==> src/rtl/i2s_clip_player.sv <==
// Mono I2S clip player: streams a CLIP_LEN-entry sample buffer, one sample per
// 64-slot frame, duplicated to left and right, with mute and graceful stop.
module i2s_clip_player #(
   parameter int  CLIP_LEN    = 64,
   parameter int  SAMPLE_BITS = 16,
   localparam int AW          = $clog2(CLIP_LEN)
) (
   input  logic                   clk,
   input  logic                   rst,
   input  logic                   play_en,
   input  logic                   clip_valid,
   output logic [AW-1:0]          smp_addr,
   input  logic [SAMPLE_BITS-1:0] smp_data,
   output logic                   audio_I2S_bclk,
   output logic                   audio_I2S_pblrc,
   output logic                   audio_I2S_pbdat,
   output logic                   busy,
   output logic                   frame_pulse,
   output logic                   clip_wrap,
   output logic [15:0]            mute_cnt
);
   typedef enum logic [1:0] {IDLE, PREFETCH, PLAY, STOPPING} state_t;
   localparam logic [5:0] SB = 6'(SAMPLE_BITS);

   state_t                 state, state_nxt;
   logic [1:0]             div;
   logic [5:0]             slot, nxt_slot, bit_idx;
   logic [4:0]             half;
   logic                   pf_cnt, mute;
   logic [SAMPLE_BITS-1:0] sample, pending, bit_sel;
   logic                   running, frame_end, fetch_adv, fetch_lat;
   logic                   pf_done, stop_now, nxt_bit;

   // bclk and word select come straight off the divider/slot flops
   assign audio_I2S_bclk  = div[1];
   assign audio_I2S_pblrc = slot[5];

   always_ff @(posedge clk or posedge rst) begin
      if (rst) state <= IDLE;
      else     state <= state_nxt;
   end

   always_comb begin
      state_nxt = state;
      case (state)
         IDLE:     if (play_en && clip_valid) state_nxt = PREFETCH;
         PREFETCH: if (pf_cnt) state_nxt = PLAY;
         PLAY:     if (!play_en) state_nxt = STOPPING;
         STOPPING: if (play_en) state_nxt = PLAY;
                   else if (frame_end) state_nxt = IDLE;
         default:  state_nxt = IDLE;
      endcase
   end

   always_comb begin
      running   = (state == PLAY) || (state == STOPPING);
      frame_end = running && (div == 2'd3) && (slot == 6'd63);
      fetch_adv = running && (div == 2'd0) && (slot == 6'd63);
      fetch_lat = running && (div == 2'd2) && (slot == 6'd63);
      pf_done   = (state == PREFETCH) && pf_cnt;
      stop_now  = (state == STOPPING) && !play_en && frame_end;
      // bit for the slot about to start; one-bit I2S delay puts the MSB in slot 1
      nxt_slot  = slot + 6'd1;
      half      = nxt_slot[4:0];
      bit_idx   = SB - {1'b0, half};
      bit_sel   = SAMPLE_BITS'(1) << bit_idx;
      nxt_bit   = 1'b0;
      if (!mute && (half != 5'd0) && ({1'b0, half} <= SB))
         nxt_bit = |(sample & bit_sel);
   end

   always_ff @(posedge clk or posedge rst) begin
      if (rst) begin
         div             <= 2'd0;
         slot            <= 6'd0;
         pf_cnt          <= 1'b0;
         mute            <= 1'b0;
         sample          <= '0;
         pending         <= '0;
         smp_addr        <= '0;
         audio_I2S_pbdat <= 1'b0;
         busy            <= 1'b0;
         frame_pulse     <= 1'b0;
         clip_wrap       <= 1'b0;
         mute_cnt        <= 16'd0;
      end else begin
         busy        <= (state_nxt != IDLE);
         frame_pulse <= 1'b0;
         clip_wrap   <= 1'b0;
         case (state)
            IDLE: begin
               div             <= 2'd0;
               slot            <= 6'd0;
               pf_cnt          <= 1'b0;
               smp_addr        <= '0;
               audio_I2S_pbdat <= 1'b0;
            end
            PREFETCH: begin
               pf_cnt <= 1'b1;
               if (pf_done) begin
                  sample      <= smp_data;
                  mute        <= 1'b0;
                  frame_pulse <= 1'b1;
               end
            end
            default: begin
               div <= div + 2'd1;
               if (div == 2'd3) begin
                  slot            <= nxt_slot;
                  audio_I2S_pbdat <= nxt_bit;
               end
               if (fetch_adv) begin
                  smp_addr  <= smp_addr + AW'(1);
                  clip_wrap <= &smp_addr;
               end
               if (fetch_lat) pending <= smp_data;
               // the mute decision is taken once per frame so a mid-frame drop is ignored
               if (frame_end) begin
                  if (stop_now) smp_addr <= '0;
                  else begin
                     sample      <= pending;
                     mute        <= !clip_valid;
                     frame_pulse <= 1'b1;
                     if (!clip_valid && (mute_cnt != 16'hFFFF))
                        mute_cnt <= mute_cnt + 16'd1;
                  end
               end
            end
         endcase
      end
   end
endmodule

==> config.mk <==
export PLATFORM = asap7
export DESIGN_NAME = i2s_clip_player
export DESIGN_NICKNAME = d
export VERILOG_FILES = /design/src/rtl/i2s_clip_player.sv
export SDC_FILE = /design/constraint.sdc
export NUM_CORES = 1
export LEC_CHECK = 0
export ABC_AREA = 1
export BUFFER_PORTS_ARGS = -buffer_cell BUFx2_ASAP7_75t_R
export CAP_MARGIN = 20
export CORE_ASPECT_RATIO = 0.6
export CORE_MARGIN = 2.5
export CORE_UTILIZATION = 40
export CORNER = TC
export CTS_CLUSTER_DIAMETER = 20
export DETAILED_ROUTE_END_ITERATION = 7
export GPL_TIMING_DRIVEN = 0
export PLACE_DENSITY_LB_ADDON = 0.12
export SETUP_SLACK_MARGIN = 40.0
export SLEW_MARGIN = 25
export SYNTH_ARGS = -nofsm -noshare
export SYNTH_HDL_FRONTEND = slang
export SYNTH_SLANG_ARGS = --single-unit
==> constraint.sdc <==
# times in ps, capacitances in fF
create_clock -name clk -period 360 [get_ports clk]
set_clock_uncertainty 10 [all_clocks]
set_input_delay 36 -clock clk [delete_from_list [all_inputs] [get_ports clk]]
set_output_delay 36 -clock clk [all_outputs]
set_load 0.5 [all_outputs]
==> results.py, run 1 <==
metrics = {
    "status": {
        "outcome": "complete, no violations",
    },
    "logic_synthesis": {
        "yosysTopAreaCell": "DFFASRHQNx1",
        "syn_area_sq_um": 58.3,
        "ys_ff_latch": 70,
        "syn_inst": 430,
        "yosysSeqAreaShare": 0.455,
        "yosys_warnings": 1,
        "synth_area_leaders": "DFFASRHQNx1 (45%), AO21x1 (8.7%), NOR2x1 (7.5%)",
        "ys_types": 31,
        "synth_top_area_share": 0.455,
        "syn_area_per_cell_sq_um": 0.136,
    },
    "grt": {
        "grt_use_total": 0.0541,
        "grt_pass1_wl_microns": 2070,
        "gr-total-overflow": 0,
        "grt_max_degree": 36,
        "grt_pass1_vias": 3889,
    },
    "floorplanning": {
        "die_x_microns": 20.6,
        "die_h_microns": 14.4,
        "start_util": 0.421,
        "io_pins": 48,
        "core_area_sq_um": 139,
        "die_area_sq_um": 296,
        "rows": 33,
    },
    "placed_design": {
        "gp_congestion": 0.575,
        "dpl_worst_slack_ps": 4.04,
        "hpwlAfterDp_microns": 1020,
        "io_buffers": 47,
    },
    "pwr": {
        "p_sw_mw": 0.109,
        "ir_drop_mv": 2.02,
        "p_leak_nw": 56.3,
        "p_per_area_mw_per_mm2": 4450,
        "seqPwrFrac": 0.458,
        "power_frac_comb": 0.110,
        "p_int_mw": 0.211,
        "power_frac_clock": 0.433,
        "p_sw_frac": 0.340,
    },
    "clock_network": {
        "root_buffer": "BUFx4",
        "clock-sinks": 70,
        "cts.clk_slew.worst_paths_ps": 24,
        "clk_path_buf_depth": 2,
        "clock_latency_ps": 65,
        "cts_buffers": 9,
        "cts_tree": "done",
        "htree_levels": 3,
    },
    "sta": {
        "drv_slew": 0,
        "tightest_slew_ps": 96.3,
        "setup_viol": 0,
        "tns_ps": 0,
        "period_share": 0.849,
        "rsz0062_at_grt": "no",
        "max_slew_margin": 0.699,
        "fmax_mhz": 3270,
        "setup_slack_ps": 54.4,
        "hold_viol": 0,
        "fin_crit_ps": 306,
        "whs_ps": 13.1,
    },
    "layout": {
        "seq_area_sq_um": 26.5,
        "insertedDiodeCount": 0,
        "drive_gt1_frac": 0.274,
        "layout_common_cells": "INVx1 (82), BUFx2 (80), DFFASRHQNx1 (70), TIEHIx1 (70), AO21x1 (58)",
        "area_growth_pct": 23.0,
        "fin_nets": 610,
        "final_common_cell": "INVx1",
        "num-fill-cells": 762,
        "multi_input_area_sq_um": 27.3,
    },
    "route": {
        "routed_wl_microns": 1340,
        "postRouteAntennaNets": 0,
        "drtIter0Drc": 130,
        "drt_pass1_iterations": 3,
        "via_per_inst": 6.78,
        "post-route-drc-count": 0,
        "num_vias": 4473,
        "wl_per_cell_microns": 2.03,
    },
    "worst_setup_path": {
        "worst_setup_path_start_kind": "register",
        "cp-end-kind": "register",
        "path_class": "register to register",
        "arrival_ps": 352,
        "cp_max_fo": 9,
        "required_ps": 406,
    },
    "min_path": {
        "hp-class": "input pin to asynchronous set/reset pin",
    },
    "run": {
        "drv_cap": 0,
    },
}
repair_timing:
action	in CTS	in global routing
gates cloned	1	0
pin swaps	2	4
setup endpoints to repair	32	23
resized for setup	4	7
endpoints found under the hold margin	53	0
setup buffers	6	2
hold buffers	22	0
flip-flops by register name (all words and copies together), names as in the netlist:
signal,flops
mute_cnt,16
pending,16
sample,16
slot,6
smp_addr,6
div,2
state,2
audio_I2S_pbdat,1
busy,1
clip_wrap,1
frame_pulse,1
mute,1
pf_cnt,1
metrics by stage:
| step | power, mW | util | area [sq um] | cells |
|---|---|---|---|---|
| detailed placement | 0.181 | 0.486 | 67.4 | 614 |
| global route | 0.332 | 0.518 | 71.8 | 660 |
| floorplan | 0.170 | - | 61.4 | 499 |
| CTS | 0.322 | 0.513 | 71.1 | 658 |
| finish | 0.320 | 0.518 | 71.8 | 660 |
| global placement | 0.179 | 0.481 | 66.7 | 612 |
cell families (layout without fill, tap and decap cells):
group / Yosys count / count (layout) / share of synthesized area
other: 1 / 70 / 0.000750
and+or+nand+nor: 143 / 143 / 0.245
xor gates and xnor gates: 13 / 13 / 0.0357
AOI/OAI and AO/OA: 101 / 101 / 0.177
DFF: 70 / 70 / 0.455
buffers and inverters: 102 / 197 / 0.0867
power by group through the flow:
stage	sequential, mW	clock (mW)	combinational, mW
after CTS	0.146	0.141	0.0349
final	0.146	0.138	0.0350
after floorplan	0.151	0	0.0194
after global routing	0.146	0.149	0.0374
after detailed placement	0.151	0	0.0301
after global placement	0.151	0	0.0275
critical path: stages, from the launching register on:
cell         delay, ps
DFFASRHQNx1         70
NOR2x1              30
NAND3x1             30
NOR3x1              25
NAND3x1             45
NOR3x2              45
OAI21x1             24
OAI21x1             14
final cells by class:
type                    count  share of cell area
multi-input cells         257               0.381
flip-flops and latches     70               0.370
repair buffers             79              0.0888
inverters                  85              0.0528
tie cells                  70              0.0427
well taps                  66              0.0268
plain buffers              17              0.0185
clock buffers               9              0.0128
clock inverters             6             0.00650
repair inverters            1            0.000813
path summary, 6_finish.rpt:
path                              from      endpoint  slack [ps]  depth (start not counted)
min                                rst  mute_cnt[15]          13                          5
min in group clk               play_en      state[0]          15                          5
max                        mute_cnt[2]   mute_cnt[4]          54                          7
max reg2reg                mute_cnt[2]   mute_cnt[4]          54                          7
max in group asynchronous          rst   smp_addr[5]         264                          6
min reg2reg                       mute          mute          48                          1
metal layers:
metal | part of all wire | global-route usage | wire length [microns]
M5 | 0.028 | 0.0136 | 38
M2 | 0.46 | 0.143 | 615
M4 | 0.12 | 0.0247 | 156
M3 | 0.40 | 0.0857 | 530
M6 | 0.00075 | 0 | 1
M7 | 0 | 0 | 0
synthesized netlist by cell type:
library cell / number
NOR3x1: 5
OAI21x1: 24
AND5x1: 26
INVx2: 1
BUFx3: 4
AO32x1: 3
DFFASRHQNx1: 70
OA31x2: 1
NAND3x1: 7
BUFx2: 13
XNOR2x2: 1
OAI22x1: 1
AOI211x1: 1
AO21x1: 58
OR5x1: 2
TIEHIx1: 1
OR3x1: 6
INVx3: 1
INVx1: 83
OA21x2: 3
NAND2x1: 11
OR3x2: 1
NOR2x1: 50
AND2x2: 21
XOR2x2: 12
AO22x1: 1
AOI21x1: 7
AND3x1: 10
AOI22x1: 2
AND4x1: 3
NAND2x2: 1
(Power assumes the default switching activity.)
==> run 2: changes to the inputs <==
- ABC_AREA: 1 -> 0
- clock period: 360 -> 280 ps (I/O delays scaled with it)
==> run 2 against run 1 <==
The run now ends with negative setup slack unresolved; first-iteration DRC count decreased by 15%; global-route usage shrank 0.20 points; non-clock buffer count rose by 45; synthesized cell count shrank 17%; count of clock-buffer cells in the layout grew 5; worst hold slack worse by 8.8 ps; fmax fell by 4.3%; clock power increased by 53%; via count shrank 11%; final cell count is 4.1% lower; sequential power rose by 30%; routed wire length shrank 12%.
==> results.py, run 2 <==
metrics = {
    "layout": {
        "drive_gt1_frac": 0.459,
        "num-fill-cells": 703,
        "area_growth_pct": 37.0,
        "top_regs": "mute_cnt: 16 flops, pending: 16 flops, sample: 16 flops",
        "fin_nets": 584,
        "seq_area_sq_um": 26.5,
        "final_common_cell": "BUFx2",
        "layout_common_cells": "BUFx2 (88), DFFASRHQNx1 (70), TIEHIx1 (70)",
        "fin_area_sq_um": 72.1,
        "multi_input_area_sq_um": 23.2,
        "insertedDiodeCount": 0,
        "fin_cells": 633,
    },
    "route": {
        "post-route-drc-count": 0,
        "wl_per_cell_microns": 1.87,
        "drtIter0Drc": 111,
        "drt_pass1_iterations": 4,
        "num_vias": 3985,
        "postRouteAntennaNets": 0,
        "via_per_inst": 6.30,
        "routed_wl_microns": 1180,
    },
    "pwr": {
        "p_leak_nw": 68.3,
        "power_frac_clock": 0.473,
        "p_int_mw": 0.317,
        "power_frac_comb": 0.101,
        "seqPwrFrac": 0.426,
        "p_sw_mw": 0.130,
        "p_sw_frac": 0.291,
        "finalPower_mw": 0.447,
        "ir_drop_mv": 2.65,
        "p_per_area_mw_per_mm2": 6200,
    },
    "floorplanning": {
        "rows": 32,
        "die_x_microns": 19.8,
        "core_area_sq_um": 127,
        "io_pins": 48,
        "die_area_sq_um": 275,
        "start_util": 0.413,
        "die_h_microns": 13.9,
    },
    "sta": {
        "fin_crit_ps": 319,
        "fmax_mhz": 3130,
        "setup_slack_ps": -39.3,
        "drv_slew": 0,
        "hold_viol": 0,
        "setup_viol": 57,
        "max_slew_margin": 0.769,
        "rsz0062_at_grt": "yes",
        "tightest_slew_ps": 74.0,
        "period_share": 1.14,
    },
    "clock_network": {
        "cts_tree": "done",
        "cts.clk_slew.worst_paths_ps": 23,
        "cts_buffers": 9,
        "clk_path_buf_depth": 2,
        "htree_levels": 3,
        "root_buffer": "BUFx4",
        "clock-sinks": 70,
        "clock_latency_ps": 63,
    },
    "logic_synthesis": {
        "yosys.area_share.simple": 0.188,
        "yosys_warnings": 1,
        "synth_comb_area_leader": "simple AND/OR/NAND/NOR gates",
        "syn_inst": 357,
        "synth_common_cells": "DFFASRHQNx1 (70), INVx1 (59), NAND2x1 (39), OA211x2 (22), AO21x1 (21)",
        "ys_types": 34,
        "synth_ff_type": "DFFASRHQNx1",
        "yosysTopAreaCell": "DFFASRHQNx1",
        "yosysSeqAreaShare": 0.504,
        "synth-compound-area-share": 0.185,
        "syn_area_sq_um": 52.6,
        "synth-adder-area-share": 0,
        "synth_area_leaders": "DFFASRHQNx1 (50%), NAND2x1 (6.5%), INVx1 (4.9%)",
        "syn_area_per_cell_sq_um": 0.147,
        "synth.most_common_cell": "DFFASRHQNx1",
        "synthXorXnorAreaFrac": 0.0441,
        "synth_top_area_share": 0.504,
        "async_flop_share": 1.00,
        "ys_ff_latch": 70,
    },
    "grt": {
        "grt_max_degree": 32,
        "grt_pass1_vias": 3626,
        "gr-total-overflow": 0,
        "grt_pass1_wl_microns": 1850,
        "grt_use_total": 0.0521,
    },
    "placed_design": {
        "placed_cells": 539,
        "gp_congestion": 0.544,
        "io_buffers": 47,
        "dpl_worst_slack_ps": -62.2,
        "hpwlAfterDp_microns": 838,
        "placed_area_sq_um": 61.9,
    },
    "status": {
        "violations": "negative setup slack",
        "outcome": "finished with violations",
    },
    "worst_setup_path": {
        "reg2regPathDepth": 8,
        "cp_max_fo": 8,
        "arrival_ps": 355,
        "ff2ff_setup_slack_ps": -39,
        "cp-end-kind": "register",
        "required_ps": 316,
        "path_class": "register to register",
        "timing.rr.start": "slot[1]",
        "crit_start": "slot[1]",
        "worst_setup_path_start_kind": "register",
    },
    "min_path": {
        "hp-class": "input pin to asynchronous set/reset pin",
    },
    "run": {
        "drv_cap": 0,
    },
}
run 2: cell type report:
class,count,area share
timing repair buffer,127,0.154
clock inverter,2,0.00202
inverter,60,0.0388
clock buffer,14,0.0229
buffer,14,0.0241
sequential,70,0.368
tap,64,0.0259
multi-input combinational,212,0.321
tie,70,0.0425
run 2: stage by stage:
stage          TNS, ps  hold slack, ps   util
2_1_floorplan    -1044            28.7      -
3_3_place_gp     -2941            46.8  0.481
3_5_place_dp     -2191            26.7  0.486
4_1_cts          -1454            4.07  0.546
5_1_grt          -1812            2.68  0.566
6_report         -1469            4.26  0.566
run 2: repair_timing:
item | 4_1_cts | 5_1_grt
resized for setup | 17 | 28
cloned | 2 | 1
pin swaps | 28 | 21
hold endpoints to repair | 55 | 0
hold buffers | 35 | 0
setup buffers | 28 | 12
setup endpoints to repair | 64 | 67
run 2: per-layer routing:
metal / vias up / GRT usage / wire, microns
M3: 206 / 0.0853 / 490
M4: 37 / 0.0280 / 124
M6: 0 / 0 / 0
M7: - / 0 / 0
M2: 2220 / 0.131 / 528
M1: 1522 / - / -
M5: 0 / 0.0133 / 38
run 2: final timing paths:
| kind | endpoint |
|---|---|
| min | frame_pulse |
| max in group asynchronous | smp_addr[3] |
| min reg2reg | mute |
| min in group clk | mute |
| max | sample[6] |
| max reg2reg | sample[6] |
run 2: cell families after synthesis:
logic type,after synthesis
xor+xnor,14
compound gates,90
buf+inv,74
other cells,1
flops,70
simple gates,108
run 2: power groups by stage:
stage	combinational, mW	clock (mW)	sequential, mW
finish	0.0450	0.211	0.190
CTS	0.0450	0.215	0.190
global placement	0.0317	0	0.197
floorplan	0.0203	0	0.196
detailed placement	0.0350	0	0.197
global route	0.0484	0.223	0.191
run 2: worst max-delay path, cell delays in order, from the launching register on:
cell and delay [ps]:
DFFASRHQNx1 62, BUFx6f 22, OR3x2 39, OR3x2 46
OA22x2 36, INVx4 17, BUFx12f 21, OA211x2 27
AO21x2 17
==> run 3: changes to the inputs <==
- RECOVER_POWER: not set -> 100
==> run 3 against run 2 <==
The flow still finishes with violations (negative setup slack); clock power about the same; count of clock-buffer cells in the layout unchanged; via count decreased by 0.58%.
==> results.py, run 3 (same netlist as run 2, synthesis figures left out) <==
metrics = {
    "pwr": {
        "ir_drop_mv": 2.65,
        "p_per_area_mw_per_mm2": 6210,
        "p_sw_mw": 0.129,
        "p_int_mw": 0.314,
        "power_frac_clock": 0.475,
        "power_frac_comb": 0.095,
        "p_leak_nw": 66.8,
        "seqPwrFrac": 0.429,
        "p_sw_frac": 0.291,
    },
    "placed_design": {
        "gp_congestion": 0.544,
        "dpl_worst_slack_ps": -62.2,
        "hpwlAfterDp_microns": 838,
        "placed_area_sq_um": 61.9,
        "io_buffers": 47,
    },
    "sta": {
        "setup_viol": 57,
        "period_share": 1.14,
        "drv_slew": 0,
        "fmax_mhz": 3130,
        "tightest_slew_ps": 142,
        "max_slew_margin": 0.555,
        "fin_crit_ps": 319,
        "rsz0062_at_grt": "yes",
        "whs_ps": 9.28,
        "hold_viol": 0,
        "tns_ps": -1460,
        "setup_slack_ps": -39.2,
    },
    "route": {
        "via_per_inst": 6.26,
        "wl_per_cell_microns": 1.87,
        "wl_m3_microns": 488,
        "wl_m4_microns": 128,
        "routed_wl_microns": 1180,
        "postRouteAntennaNets": 0,
        "num_vias": 3962,
        "drtIter0Drc": 96,
        "wl_m2_microns": 527,
        "drt_pass1_iterations": 3,
        "post-route-drc-count": 0,
    },
    "grt": {
        "grt_pass1_vias": 3626,
        "grt_max_degree": 32,
        "grt_use_total": 0.0521,
        "gr-total-overflow": 0,
        "grt_pass1_wl_microns": 1850,
    },
    "clock_network": {
        "clock_latency_ps": 63,
        "clock-sinks": 70,
        "root_buffer": "BUFx4",
        "clk_path_buf_depth": 2,
        "cts_tree": "done",
        "cts_buffers": 9,
        "htree_levels": 3,
        "cts.clk_slew.worst_paths_ps": 22,
    },
    "layout": {
        "top_regs": "mute_cnt: 16 flops, pending: 16 flops, sample: 16 flops",
        "insertedDiodeCount": 0,
        "fin_area_sq_um": 71.4,
        "fin_nets": 584,
        "area_growth_pct": 35.6,
        "num-fill-cells": 712,
        "layout_common_cells": "BUFx2 (95), DFFASRHQNx1 (70), TIEHIx1 (70)",
        "drive_gt1_frac": 0.455,
        "final_common_cell": "BUFx2",
    },
    "worst_setup_path": {
        "required_ps": 316,
        "path_class": "register to register",
        "cp_max_fo": 8,
        "arrival_ps": 355,
        "worst_setup_path_start_kind": "register",
        "cp-end-kind": "register",
    },
    "floorplanning": {
        "rows": 32,
        "die_area_sq_um": 275,
        "core_area_sq_um": 127,
        "die_h_microns": 13.9,
        "io_pins": 48,
        "start_util": 0.413,
        "die_x_microns": 19.8,
    },
    "status": {
        "outcome": "finished with violations",
        "violations": "negative setup slack",
    },
    "run": {
        "drv_cap": 0,
    },
    "min_path": {
        "hp-class": "input pin to register",
    },
}
## run 3: changes by cell type in the layout (fill, tap and decap cells not counted)
| cell | change |
|---|---|
| BUFx3 | -4 |
| BUFx16f | -2 |
| NAND2x2 | -1 |
| INVx3 | -1 |
| BUFx6f | -1 |
| NAND2x1 | +1 |
| BUFx2 | +7 |
| INVx1 | +1 |
## run 3: worst max-delay path, stage by stage (launching register included)
cell and delay [ps]:
DFFASRHQNx1 62, BUFx6f 22, OR3x2 39, OR3x2 46
OA22x2 36, INVx4 17, BUFx12f 21, OA211x2 27
AO21x2 17
## run 3: path summary, 6_finish.rpt
| kind | slack, ps | from | cells past startpoint | end |
|---|---|---|---|---|
| setup / recovery | -39 | slot[1] | 8 | sample[6] |
| hold / removal | 9 | clip_valid | 4 | mute |
| hold reg to reg | 48 | mute | 1 | mute |
| max in group asynchronous | 88 | rst | 6 | slot[2] |
| min in group asynchronous | 10 | rst | 5 | mute_cnt[10] |
| setup reg to reg | -39 | slot[1] | 8 | sample[6] |
## run 3: area by class of cell
| type | count | area, sq um | area share |
|---|---|---|---|
| clock buffer | 14 | 1.65 | 0.0231 |
| inverter | 60 | 2.77 | 0.0388 |
| buffer | 14 | 1.66 | 0.0233 |
| timing repair buffer | 127 | 10.6 | 0.148 |
| tie | 70 | 3.06 | 0.0429 |
| clock inverter | 2 | 0.146 | 0.00204 |
| sequential | 70 | 26.5 | 0.372 |
| multi-input combinational | 212 | 23.1 | 0.324 |
| tap | 64 | 1.87 | 0.0262 |
## run 3: timing repair
action | 4_1_cts | 5_1_grt
resized for setup | 17 | 28
endpoints found under the hold margin | 55 | 0
setup endpoints to repair | 64 | 67
pin swaps | 28 | 21
hold buffers | 35 | 0
setup buffers | 28 | 12
cloned | 2 | 1
## run 3: routing by layer
| metal | track usage | up-vias | share of wire |
|---|---|---|---|
| M1 | - | 1523 | - |
| M2 | 0.131 | 2185 | 0.45 |
| M3 | 0.0853 | 217 | 0.41 |
| M4 | 0.0280 | 37 | 0.11 |
| M5 | 0.0133 | 0 | 0.031 |
| M6 | 0 | 0 | 0 |
| M7 | 0 | - | 0 |
## run 3: per-stage QoR
stage	cells	utilization	power, mW
6_report	633	0.560	0.443
5_1_grt	633	0.560	0.459
4_1_cts	620	0.546	0.450
3_5_place_dp	539	0.486	0.232
3_3_place_gp	537	0.481	0.229
2_1_floorplan	426	-	0.217
## run 3: power groups by stage
stage                     Sequential, mW  Combinational, mW  Clock (mW)
after floorplan                    0.196             0.0203           0
after global placement             0.197             0.0317           0
after detailed placement           0.197             0.0350           0
after CTS                          0.190             0.0450       0.215
after global routing               0.191             0.0456       0.223
final                              0.190             0.0423       0.211
